<file path="src/rtl/tt_sweep_capture.sv">
// Sweeps all 2^NIN minterms into a combinational function block and captures its truth table.
// Optional TT_POPCOUNT_EN adds an onset output counting minterms with f=1.
module tt_sweep_capture #(
    parameter int NIN = 7,
    parameter int LAT = 0,
    localparam int TT_W = 2 ** NIN
) (
    input  logic            clk,
    input  logic            rst_n,
    input  logic            start,
    output logic            busy,
    output logic [NIN-1:0]  x_o,
    input  logic            f_i,
    input  logic [TT_W-1:0] exp_tt,
    output logic            res_valid,
    input  logic            res_ready,
    output logic [TT_W-1:0] tt,
    output logic            mismatch
`ifdef TT_POPCOUNT_EN
    ,
    output logic [NIN:0]    onset
`endif
);

    localparam logic [1:0] S_IDLE  = 2'd0;
    localparam logic [1:0] S_SWEEP = 2'd1;
    localparam logic [1:0] S_DRAIN = 2'd2;
    localparam logic [1:0] S_HOLD  = 2'd3;

    logic [1:0]      state_q, state_d;
    logic [NIN:0]    idx_q;
    logic [TT_W-1:0] tt_q;
    logic [TT_W-1:0] exp_q;
    logic            mismatch_q;
    logic            start_acc;
    logic            drive_vld;
    logic            cap_vld;
    logic [NIN-1:0]  cap_idx;
    logic            pipe_busy;

    assign start_acc = (state_q == S_IDLE) && start;
    // idx carries one extra bit so the end of the sweep is seen without wrapping
    assign drive_vld = (state_q == S_SWEEP) && !idx_q[NIN];

    always_comb begin
        state_d = state_q;
        case (state_q)
            S_IDLE:  if (start) state_d = S_SWEEP;
            S_SWEEP: if (idx_q[NIN]) state_d = (LAT > 0) ? S_DRAIN : S_HOLD;
            S_DRAIN: if (!pipe_busy) state_d = S_HOLD;
            S_HOLD:  if (res_ready) state_d = S_IDLE;
            default: state_d = S_IDLE;
        endcase
    end

    always_comb begin
        x_o = '0;
        if (state_q == S_SWEEP || state_q == S_DRAIN) begin
            x_o = idx_q[NIN] ? '1 : idx_q[NIN-1:0];
        end
    end

    generate
        if (LAT == 0) begin : g_comb
            assign cap_vld   = drive_vld;
            assign cap_idx   = idx_q[NIN-1:0];
            assign pipe_busy = 1'b0;
        end else begin : g_pipe
            // Minterm index travels alongside the function block's latency
            logic [LAT-1:0] vld_q;
            logic [NIN-1:0] pidx_q [LAT];

            always_ff @(posedge clk or negedge rst_n) begin
                if (!rst_n) begin
                    vld_q <= '0;
                    for (int i = 0; i < LAT; i++) pidx_q[i] <= '0;
                end else begin
                    vld_q[0]  <= drive_vld;
                    pidx_q[0] <= idx_q[NIN-1:0];
                    for (int i = 1; i < LAT; i++) begin
                        vld_q[i]  <= vld_q[i-1];
                        pidx_q[i] <= pidx_q[i-1];
                    end
                end
            end

            assign cap_vld   = vld_q[LAT-1];
            assign cap_idx   = pidx_q[LAT-1];
            assign pipe_busy = |vld_q;
        end
    endgenerate

    always_ff @(posedge clk or negedge rst_n) begin
        if (!rst_n) begin
            state_q    <= S_IDLE;
            idx_q      <= '0;
            tt_q       <= '0;
            exp_q      <= '0;
            mismatch_q <= 1'b0;
        end else begin
            state_q <= state_d;
            if (start_acc) begin
                idx_q      <= '0;
                tt_q       <= '0;
                exp_q      <= exp_tt;
                mismatch_q <= 1'b0;
            end else begin
                if (drive_vld) idx_q <= idx_q + {{NIN{1'b0}}, 1'b1};
                if (cap_vld) tt_q[cap_idx] <= f_i;
                // Table is complete by the time HOLD is entered
                if (state_q != S_HOLD && state_d == S_HOLD) mismatch_q <= (tt_q != exp_q);
            end
        end
    end

`ifdef TT_POPCOUNT_EN
    logic [NIN:0] onset_q;

    always_ff @(posedge clk or negedge rst_n) begin
        if (!rst_n) begin
            onset_q <= '0;
        end else if (start_acc) begin
            onset_q <= '0;
        end else if (cap_vld && f_i) begin
            onset_q <= onset_q + {{NIN{1'b0}}, 1'b1};
        end
    end

    assign onset = onset_q;
`endif

    assign busy      = (state_q == S_SWEEP) || (state_q == S_DRAIN);
    assign res_valid = (state_q == S_HOLD);
    assign tt        = tt_q;
    assign mismatch  = mismatch_q;

endmodule

</file>
<file path="config.mk">
export PLATFORM = asap7
export DESIGN_NAME = tt_sweep_capture
export DESIGN_NICKNAME = d
export VERILOG_FILES = /design/src/rtl/tt_sweep_capture.sv
export SDC_FILE = /design/constraint.sdc
export NUM_CORES = 1
export LEC_CHECK = 0
export BUFFER_PORTS_ARGS = -buffer_cell BUFx4_ASAP7_75t_R
export CAP_MARGIN = 40
export CELL_PAD_IN_SITES_DETAIL_PLACEMENT = 0
export CELL_PAD_IN_SITES_GLOBAL_PLACEMENT = 2
export CORE_ASPECT_RATIO = 0.5
export CORE_MARGIN = 1
export CORE_UTILIZATION = 39
export CORNER = BC
export DETAILED_ROUTE_END_ITERATION = 10
export GPL_ROUTABILITY_DRIVEN = 0
export HOLD_SLACK_MARGIN = 10.0
export PLACE_DENSITY = 0.94
export SETUP_SLACK_MARGIN = 20.0
export SYNTH_ARGS = -nofsm -noshare
export SYNTH_HDL_FRONTEND = slang
export SYNTH_SLANG_ARGS = --single-unit
</file>
<file path="constraint.sdc">
# times in ps, capacitances in fF
create_clock -name clk -period 250 [get_ports clk]
set_input_delay 25 -clock clk [delete_from_list [all_inputs] [get_ports clk]]
set_output_delay 25 -clock clk [all_outputs]
set_load 1 [all_outputs]
</file>
* Yosys cells after proc, flatten, opt, wreduce, memory -nomap -nowiden
Cells that the tools add are included.
Word-level totals: register bits 267, bits in latches 0, RAM bits 0, memory bits (read-only) 0, input port bits 133, output and inout bits 138, logic and storage cells 38, memories 0
Operators by class: add/subtract/negate cells 1, multipliers 0, div/mod/pow operators 0, order comparisons 2, equal/unequal tests 6, shifts and indexed selects 0, mux-type cells 15, bitwise logic cells 0, reduce and logical (&&, ||, !) cells 9
Operators by type and width (number):
- 2-to-1 mux 128 bit | 2
- bitwise mux 128 bit | 1
- != test 128 bit | 1
- 2-to-1 mux 8 bit | 2
- 2-to-1 mux 7 bit | 2
- adder 8 x 1 -> 8 bit (second input constant) | 1
- < comparator 7 x 8 -> 1 bit (second input constant) | 1
- case mux 2 bit (4 select lines) | 1
- demux 1 bit (select 7 bit) | 1
- greater-or-equal comparator 7 x 1 -> 1 bit (second input constant) | 1
- equality test 2 bit (second input constant) | 3
- 2-to-1 mux 2 bit | 3
- logical AND 1 bit | 4
- nonzero test 2 bit | 2
- 2-to-1 mux 1 bit | 3
- equality test 2 x 1 -> 1 bit (second input constant) | 1
- zero test 2 bit | 1
- != test 2 bit (second input constant) | 1
- zero test 1 bit | 1
- logical OR 1 bit | 1

* Longest topological paths before layout
Gate-level depths: netlist (run 1).
depth in word-level cells 7, depth in mapped cells 9, mapped depth without buffers 6

* Worst setup path before layout (run 1)
No wires, ideal clock.
path type reg-to-reg, from reg idx_q[7], to reg tt_q[86], in the netlist tt[86], library setup time 14.8 ps, arrival time 204.6 ps, required time 235.2 ps, path slack 30.6 ps, stages on the path, launching flop included 9, path buffers 2, clock period less this slack 219.4 ps, cell sequence DFFASRHQNx1 > INVx2 > OR3x2 > AND2x4 > OR4x1 > BUFx6f > BUFx12f > OAI21x1 > AND3x2
Between the ends: longest elaborated chain between the ends 3
Ends and longest elaborated chain:
- start: declaration | RTL line 31 | logic [NIN:0] idx_q;
- start signal: assignment | RTL line 108 | if (drive_vld) idx_q <= idx_q + {{NIN{1'b0}}, 1'b1};
- zero test 1 bit | RTL line 43 | assign drive_vld = (state_q == S_SWEEP) && !idx_q[NIN];
- logical AND 1 bit | RTL line 43
- nonzero test 2 bit (no line)
- end signal: indexed assignment | RTL line 109 | if (cap_vld) tt_q[cap_idx] <= f_i;
- end: declaration | RTL line 32 | logic [TT_W-1:0] tt_q;
No other way between the ends. A chain may end at the register's enable or synchronous reset.

* Worst setup path in the final report (run 1)
from reg state_q[0], to reg tt_q[61], in the netlist tt[61]
Between the ends: longest elaborated chain between the ends 3, elaborated cells between the ends (all ways) 6, those cells by class eq/ne (1); mux (1); reduce/logical (4)
Ends and longest elaborated chain:
- start: declaration | RTL line 30 | logic [1:0] state_q, state_d;
- start signal: assignment | RTL line 101 | state_q <= state_d;
- equality test 2 x 1 -> 1 bit / zero test 2 bit (equally long branches) | RTL line 43, 41
- logical AND 1 bit (on tied branches) | RTL line 43, 41
- nonzero test 2 bit (no line) / 2-to-1 mux 128 bit (equally long branches)
Parallel ways exist; a longest one is shown, timed or not.

==> impl_results.md, run 1 <==
* Status: finished, violations left
* Failing checks: setup timing
* WL/cell at 2.55 um
* # setup viols final at 30
* Share of cells above drive strength 1 at 0.416
* CTS root buffer: BUFx8
* Row cnt at 60
* Drt drc at 0
* Max VDD drop at 0.00992 V
* Synth top area cells: DFFASRHQNx1 (48%), XOR2x2 (9.0%), OAI21x1 (6.3%), AO21x1 (6.1%), NOR2x1 (5.3%)
* Pre-antenna DRT Iters at 4
* Cell area after layout at 290 um2
* Die Wd at 34.8 um
* Post-DP HPWL at 4420 um
* Reg-to-reg startpoint: state_q[0]
* FMAX at 3630 MHz
* Worst-path clk slew at 20 ps
* Htree depth at 1
* Clk Latency, worst-skew pair at 67 ps
* Via count at 17,700
* Number of global-route vias before repair at 16,000
* Tot Pwr at 8.64 mW
* Syn Std Cell Area at 210 um2
* Hold path startpoint: exp_tt[27]
* Drt via density at 7.10
* Tightest Pin Transition at 169 ps
* Slew Limit Fails at 0
* Final core occ at 0.547
* Wire length of the first global-routing pass at 9160 um
* Nets at 2,471
* Top cell type's share of synthesized area at 0.483
* Async set-reset flop share out of synthesis at 1.00
* Fin crit period at 275 ps
* Critical-path top delay cell: BUFx4
* Seq/Total Area, Yosys at 0.483
* CTS tree: built
* Critical path type: reg -> reg
* CTS sink count at 267
* #FFs+latches synth at 267
* Critical Path AT at 333 ps
* Worst hold slack at 10.7 ps
* Distinct cells, synth at 31
* Worst EP required at 308 ps
* Critical path launch point: state_q[0]
* PD cells at 29,800 mW/mm2
* DP Area at 250 um2
* Total CTS buffers at 15
* GR Overflow Total at 0
* Starting DRC count in detailed routing at 510
* Final cycle utilization of the critical path at 1.10
* Worst path max stage delay at 62 ps
* Total Neg Setup Slack at -558 ps
* DP Worst Slack at 15.2 ps
* Chip Height at 18.4 um
* Fillcell total at 2,766
* # Max-Cap Violations at 0
* Max FO, Critical Path at 90
* Worst setup margin at -25.4 ps
* Largest net degree at the start of global routing at 88
* Lkg Pwr at 159 nW
* CORE AREA at 530 um2
* Starting density of the core at 0.395
* Drt total wl at 6380 um
* Diode count at 0
* Ys Warns at 1
* Gr usage total at 0.114
* Final cell count without fillers at 2,497
* Area growth, synth to finish at 38.4%
* CTS max path bufs at 3
* Largest area contributor in the netlist: DFFASRHQNx1
* # port buffers at 270
* Worst Setup End Kind: flop
* Post-synth top cells: DFFASRHQNx1 (267), AO21x1 (146), INVx1 (142)
* Worst min path class: in -> reg
* Synth Instances at 1,418
* Placed insts at 2,043
* Slew headroom at 0.471
* Syn avg cell area at 0.148 um2
* Fin. Hold Viols at 0
* Top FF cell, synth: DFFASRHQNx1
* Clk_skew at 7.75 ps
* RSZ-0062 raised after global routing: yes
* CP startpoint kind: flop
* Top-count cell post-synth: DFFASRHQNx1
* Critical-path cell list: BUFx3 > INVx3 > OR3x4 > BUFx8 > BUFx4 > AND3x2
* Antenna-violating nets left at 0
* Die area at 640 um2
* Num ports at 271
final timing paths:
check / slack [ps] / cells after the start / endpoint
worst max-delay path: -25 / 6 / tt[61]
worst min-delay path: 11 / 5 / exp_q[27]
worst max register to register: -25 / 6 / tt[61]
worst min register to register: 48 / 2 / tt[74]
max in group asynchronous: 166 / 5 / exp_q[53]
min in group asynchronous: 14 / 5 / tt[88]
registers in the layout, indices dropped and copies added (netlist names):
name and cells:
exp_q 128, mismatch 1, idx_q 8, state_q 2
tt 128
final cells by class:
| class | instances | area [um2] | area share |
|---|---|---|---|
| clock inverter | 4 | 0.583 | 0.00201 |
| inverter | 145 | 6.43 | 0.0222 |
| tie | 267 | 11.7 | 0.0402 |
| multi-input combinational | 896 | 93.8 | 0.323 |
| sequential | 267 | 101 | 0.349 |
| clock buffer | 21 | 5.28 | 0.0182 |
| timing repair buffer | 746 | 66.8 | 0.230 |
| tap | 151 | 4.40 | 0.0152 |
cell families (layout without fill, tap and decap cells):
kind of cell / after synthesis / count (layout) / share of synthesized area
buffers and inverters: 254 / 916 / 0.0735
AOI/OAI and AO/OA: 301 / 301 / 0.148
other: 1 / 267 / 0.000209
DFF: 267 / 267 / 0.483
and+or+nand+nor: 475 / 475 / 0.204
xor gates and xnor gates: 120 / 120 / 0.0918
metal layers:
layer	wire, um	share of wire	up-vias	track usage
M7	0	0	-	0
M4	833	0.13	288	0.0311
M1	-	-	6267	-
M5	310	0.049	0	0.0325
M3	3070	0.48	1427	0.229
M6	0	0	0	0
M2	2170	0.34	9746	0.266
placed cells by master, fill, tap and decap left out, drive strengths merged, types with 113 or more instances in the layout:
master	synthesis	layout
NOR2	128	128
BUF	109	767
DFFASRHQN	267	267
TIEHI	1	267
OAI21	113	113
INV	145	148
AO21	146	146
AND3	124	124
OR3	122	122
XOR2	117	117
power breakdown:
part	leakage [nW]	internal, mW	switching [mW]
sequential	29.2	2.23	0.665
combinational	124	2.69	1.87
clock	5.42	0.595	0.589
total	159	5.51	3.13
critical path, delay by kind of cell (launching register included):
family                 cells  cell delay [ps]
and+or+nand+nor            2               51
DFF                        1               45
buffers and inverters      4              118
what timing repair did:
item / 4_1_cts / 5_1_grt
cloned: 2 / 12
setup endpoints to repair: 58 / 134
hold buffers: 391 / 7
gates resized for setup: 15 / 62
hold endpoints to repair: 170 / 7
setup buffers: 8 / 9
pin swaps: 5 / 33
(Power assumes the default switching activity.)
==> inputs of run 2 (changes only) <==
CORE_UTILIZATION = 35   (was 39)
PLACE_DENSITY = 0.9   (was 0.94)
clock period = 230 ps   (was 250 ps; I/O delays follow)
==> run 2 against run 1 <==
The run still ends with setup timing unresolved. Largest power group unchanged. Fmax grew 16%. Critical path depth grew 2. Critical path type unchanged. Count of clock-buffer cells in the layout grew 1.
==> impl_results.md, run 2 (synthesis results as in run 1) <==
* Status: finished, violations left (unchanged)
* Failing checks: setup timing (unchanged)
* Tightest Pin Transition at 194 ps (was 169 ps)
* Via count at 18,700 (was 17,700)
* Row cnt at 63 (was 60)
* CTS sink count at 267 (unchanged)
* Die area at 707 um2 (was 640 um2)
* Die Wd at 36.6 um (was 34.8 um)
* CORE AREA at 588 um2 (was 530 um2)
* CTS tree: built (unchanged)
* Chip Height at 19.3 um (was 18.4 um)
* Drt total wl at 6990 um (was 6380 um)
* Final core occ at 0.518 (was 0.547)
* Max FO, Critical Path at 6 (was 90)
* Reg-to-reg slack, setup at -7 ps (was -25 ps)
* Htree depth at 1 (unchanged)
* Commonest non-fill, non-tap cell in the layout: BUFx2 (unchanged)
* RSZ-0062 raised after global routing: yes (unchanged)
* Final cell count without fillers at 2,634 (was 2,497)
* Fin. Hold Viols at 0 (unchanged)
* Reg-to-reg startpoint: state_q[1] (was state_q[0])
* # port buffers at 270 (unchanged)
* Final cycle utilization of the critical path at 1.03 (was 1.10)
* Worst-path clk slew at 20 ps (about the same)
* Critical path launch point: state_q[1] (was state_q[0])
* CP startpoint kind: flop (unchanged)
* Wire length of the first global-routing pass at 9580 um (was 9160 um)
* PD cells at 31,100 mW/mm2 (was 29,800 mW/mm2)
* Total CTS buffers at 15 (unchanged)
* Worst EP required at 278 ps (was 308 ps)
* Starting DRC count in detailed routing at 413 (was 510)
* CTS root buffer: BUFx8 (unchanged)
* Post-DP HPWL at 4630 um (was 4420 um)
* Antenna-violating nets left at 0 (unchanged)
* Area growth, synth to finish at 45.3% (was 38.4%)
* Share of cells above drive strength 1 at 0.449 (was 0.416)
* Starting density of the core at 0.357 (was 0.395)
* Max VDD drop at 0.0109 V (was 0.00992 V)
* DRT M2 WL at 2340 um (was 2170 um)
* Slew headroom at 0.392 (was 0.471)
* Clk_skew at 7.15 ps (was 7.75 ps)
* Commonest non-fill, non-tap cells in the layout: BUFx2 (463), DFFASRHQNx1 (267), TIEHIx1 (267) (was BUFx2 (400), DFFASRHQNx1 (267), TIEHIx1 (267))
* GR Overflow Total at 0 (unchanged)
* Critical path type: reg -> reg (unchanged)
* Routed wl M4 at 859 um (was 833 um)
* FMAX at 4220 MHz (was 3630 MHz)
* Hold path startpoint: exp_tt[32] (was exp_tt[27])
* WL/cell at 2.65 um (was 2.55 um)
* Lkg Pwr at 176 nW (was 159 nW)
* DP Area at 254 um2 (was 250 um2)
* Largest net degree at the start of global routing at 141 (was 88)
* Worst setup margin at -6.86 ps (was -25.4 ps)
* Worst Setup End Kind: flop (unchanged)
* CTS max path bufs at 3 (unchanged)
* DP Worst Slack at 11.0 ps (was 15.2 ps)
* Num ports at 271 (unchanged)
* Placed insts at 2,088 (was 2,043)
* Worst min path class: in -> reg (unchanged)
* Cell area after layout at 305 um2 (was 290 um2)
* Slew Limit Fails at 0 (unchanged)
* Diode count at 0 (unchanged)
* Total Neg Setup Slack at -76.0 ps (was -558 ps)
* Drt drc at 0 (unchanged)
* Number of global-route vias before repair at 16,600 (was 16,000)
* Clk Latency, worst-skew pair at 66 ps (was 67 ps)
* Gr usage total at 0.110 (was 0.114)
* Tot Pwr at 9.46 mW (was 8.64 mW)
* # setup viols final at 27 (was 30)
* Routed length on M3 at 3460 um (was 3070 um)
* Nets at 2,601 (was 2,471)
* Drt via density at 7.11 (was 7.10)
* Pre-antenna DRT Iters at 4 (unchanged)
* Critical Path AT at 284 ps (was 333 ps)
* Fin crit period at 237 ps (was 275 ps)
* Worst hold slack at 11.7 ps (was 10.7 ps)
* # Max-Cap Violations at 0 (unchanged)
## run 2: cell count changes in the layout (fill, tap and decap cells not counted), moves of 3 or more
cell,before,now
BUFx8,8,11
BUFx6f,28,54
OR3x1,118,115
BUFx3,40,75
BUFx2,400,463
AND3x1,107,104
BUFx16f,13,19
BUFx4,265,260
OR3x2,3,6
## run 2: area by class of cell
| type | instances | area (um2) |
|---|---|---|
| clock buffers | 22 | 5.61 |
| clock inverters | 3 | 0.219 |
| fillers | 2925 | 283 |
| inverters | 145 | 6.43 |
| multi-input cells | 896 | 93.9 |
| flip-flops and latches | 267 | 101 |
| well taps | 158 | 4.61 |
| tie cells | 267 | 11.7 |
| repair buffers | 876 | 80.9 |
## run 2: critical path, stage by stage, from the launching register on
cell and delay (ps):
DFFASRHQNx1 47, BUFx3 17, INVx3 5, OR3x4 33
AND2x4 17, OR4x2 40, BUFx12f 19, OAI21x1 11
AND3x2 21
## run 2: worst paths after layout
path | cells past startpoint | endpoint
setup / recovery | 8 | tt[46]
hold / removal | 5 | exp_q[32]
setup reg to reg | 8 | tt[46]
hold reg to reg | 2 | tt[51]
max in group asynchronous | 5 | tt[77]
min in group asynchronous | 5 | tt[117]
## run 2: power by group
part	leakage, nW	total [mW]	switching (mW)	internal, mW
Clock	5.63	1.31	0.631	0.683
Combinational	142	5.03	2.10	2.93
Sequential	29.2	3.12	0.693	2.43
## run 2: what timing repair did
item / 4_1_cts / 5_1_grt
cloned: 10 / 16
hold endpoints to repair: 176 / 32
gates resized for setup: 63 / 65
pin swaps: 56 / 89
setup buffers: 19 / 14
setup endpoints to repair: 104 / 222
hold buffers: 429 / 33
## run 2: metal layers
metal / global-route usage / vias up
M7: 0 / -
M3: 0.235 / 1459
M2: 0.251 / 10400
M5: 0.0276 / 2
M1: - / 6527
M6: 0 / 0
M4: 0.0237 / 314
==> inputs of run 3 (changes only) <==
SETUP_SLACK_MARGIN = unset   (was 20.0)
==> run 3 against run 2 <==
The flow still finishes with violations (setup timing). Core utilization shrank 1.5 points. Flip-flop and latch count is the same. Sequential power is essentially flat. Via count shrank 3.7%. Count of clock-buffer cells in the layout is the same. Combinational power shrank 1%. Worst setup slack gained 3.0 ps. Global-route usage shrank 0.33 points. Critical endpoint is now tt[77].
==> impl_results.md, run 3 (synthesis results as in run 1) <==
* Slew headroom at 0.483 (was 0.392)
* Drt total wl at 6520 um (was 6990 um)
* Worst Setup End Kind: flop (unchanged)
* Chip Height at 19.3 um (unchanged)
* Drt drc at 0 (unchanged)
* Starting density of the core at 0.357 (unchanged)
* Clk_skew at 9.96 ps (was 7.15 ps)
* Post-DP HPWL at 4720 um (was 4630 um)
* Comb pwr share at 0.527 (was 0.531)
* Worst hold slack at 10.6 ps (was 11.7 ps)
* Num ports at 271 (unchanged)
* Critical-path top delay cell: DFFASRHQNx1 (unchanged)
* WL/cell at 2.51 um (was 2.65 um)
* Tot Pwr at 9.41 mW (was 9.46 mW)
* Antenna-violating nets left at 0 (unchanged)
* Htree depth at 1 (unchanged)
* Cell area after layout at 296 um2 (was 305 um2)
* Final cell count without fillers at 2,597 (was 2,634)
* Seq pwr share at 0.330 (about the same)
* Cell internal pwr at 6.04 mW (about the same)
* Clk Latency, worst-skew pair at 69 ps (was 66 ps)
* Row cnt at 63 (unchanged)
* Final cycle utilization of the critical path at 1.02 (was 1.03)
* Max FO, Critical Path at 64 (was 6)
* Wire length of the first global-routing pass at 9320 um (was 9580 um)
* Worst-path clk slew at 23 ps (was 20 ps)
* CORE AREA at 588 um2 (unchanged)
* Status: finished, violations left (unchanged)
* Placed insts at 2,089 (was 2,088)
* Cell family with most CP delay: buffers and inverters (was simple AND/OR/NAND/NOR gates)
* Commonest non-fill, non-tap cells in the layout: BUFx2 (474), DFFASRHQNx1 (267), TIEHIx1 (267) (was BUFx2 (463), DFFASRHQNx1 (267), TIEHIx1 (267))
* Diode count at 0 (unchanged)
* Lkg Pwr at 161 nW (was 176 nW)
* Fin. Hold Viols at 0 (unchanged)
* RSZ-0062 raised after global routing: yes (unchanged)
* DP Area at 254 um2 (about the same)
* Failing checks: setup timing (unchanged)
* Sw frac at 0.358 (was 0.362)
* PD cells at 31,800 mW/mm2 (was 31,100 mW/mm2)
* Via count at 18,000 (was 18,700)
* CTS tree: built (unchanged)
* Max VDD drop at 0.0112 V (was 0.0109 V)
* Area growth, synth to finish at 41.1% (was 45.3%)
* Die Wd at 36.6 um (unchanged)
* Final core occ at 0.503 (was 0.518)
* Gr usage total at 0.107 (was 0.110)
* Share of cells above drive strength 1 at 0.433 (was 0.449)
* GR Overflow Total at 0 (unchanged)
* # Max-Cap Violations at 0 (unchanged)
* Worst Path Buf+Inv at 4 (was 3)
* CTS root buffer: BUFx8 (unchanged)
* Worst min path class: in -> reg (unchanged)
* CTS sink count at 267 (unchanged)
* Most common cell on crit path: BUFx3
* Total Neg Setup Slack at -18.8 ps (was -76.0 ps)
* Critical path type: reg -> reg (unchanged)
* CP startpoint kind: flop (unchanged)
* DP Worst Slack at 10.5 ps (was 11.0 ps)
* # setup viols final at 10 (was 27)
* Starting DRC count in detailed routing at 495 (was 413)
* # port buffers at 270 (unchanged)
* Clock network power share at 0.143 (was 0.139)
* Worst path max stage delay at 46 ps (was 47 ps)
* Slew Limit Fails at 0 (unchanged)
* Critical Path AT at 282 ps (was 284 ps)
* Largest net degree at the start of global routing at 66 (was 141)
* Die area at 707 um2 (unchanged)
* FMAX at 4280 MHz (was 4220 MHz)
* Drt via density at 6.95 (was 7.11)
* Pre-antenna DRT Iters at 4 (unchanged)
* Number of global-route vias before repair at 16,100 (was 16,600)
* Total CTS buffers at 15 (unchanged)
* CTS max path bufs at 3 (unchanged)
* Sw power at 3.37 mW (was 3.43 mW)
* Worst setup margin at -3.86 ps (was -6.86 ps)
* Tightest Pin Transition at 166 ps (was 194 ps)
* Fin crit period at 234 ps (was 237 ps)
* Nets at 2,565 (was 2,601)
* Worst EP required at 278 ps (about the same)
* Commonest non-fill, non-tap cell in the layout: BUFx2 (unchanged)
* Critical-path cell list: BUFx3 > INVx2 > OR3x2 > BUFx3 > BUFx6f > AND3x2 (was BUFx3 > INVx3 > OR3x4 > AND2x4 > OR4x2 > BUFx12f > OAI21x1 > AND3x2)
run 3: cell type report:
type                            instances  area [um2]
Clock buffer                           22        5.79
Tie cell                              267        11.7
Inverter                              145        6.43
Sequential cell                       267         101
Timing Repair Buffer                  840        72.8
Multi-Input combinational cell        896        93.1
Clock inverter                          2       0.160
Fill cell                            3011         292
Tap cell                              158        4.61
run 3: worst register-to-register path, stage delays in order (launching register included):
cell         delay [ps]
DFFASRHQNx1          46
BUFx3                18
INVx2                 7
OR3x2                16
BUFx3                14
BUFx6f               18
AND3x2               93
run 3: layer usage:
metal	part of all wire	routed length, um	global-route usage
M7	0	0	0
M6	0	0	0
M5	0.044	286	0.0258
M4	0.11	715	0.0244
M3	0.51	3300	0.229
M2	0.34	2220	0.243
run 3: power by group through the flow:
stage / sequential [mW] / clock, mW / combinational (mW)
after global placement: 3.16 / 0 / 4.13
after detailed placement: 3.16 / 0 / 4.15
after floorplan: 3.04 / 0 / 3.13
after global routing: 3.14 / 1.39 / 5.12
final: 3.11 / 1.34 / 4.96
after CTS: 3.11 / 1.34 / 4.84
run 3: path summary, 6_finish.rpt:
path | slack (ps) | start | endpoint | cells past startpoint
max | -4 | state_q[0] | tt[77] | 6
min | 11 | exp_tt[1] | exp_q[1] | 5
max reg2reg | -4 | state_q[0] | tt[77] | 6
min reg2reg | 48 | tt[74] | tt[74] | 2
max in group asynchronous | 152 | rst_n | tt[37] | 5
min in group asynchronous | 13 | rst_n | state_q[0] | 5
run 3: timing repair:
item,4_1_cts,5_1_grt
cloned,0,3
setup endpoints to repair,8,63
setup buffers,5,3
hold buffers,424,49
pin swaps,1,17
endpoints found under the hold margin,237,49
resized for setup,6,17
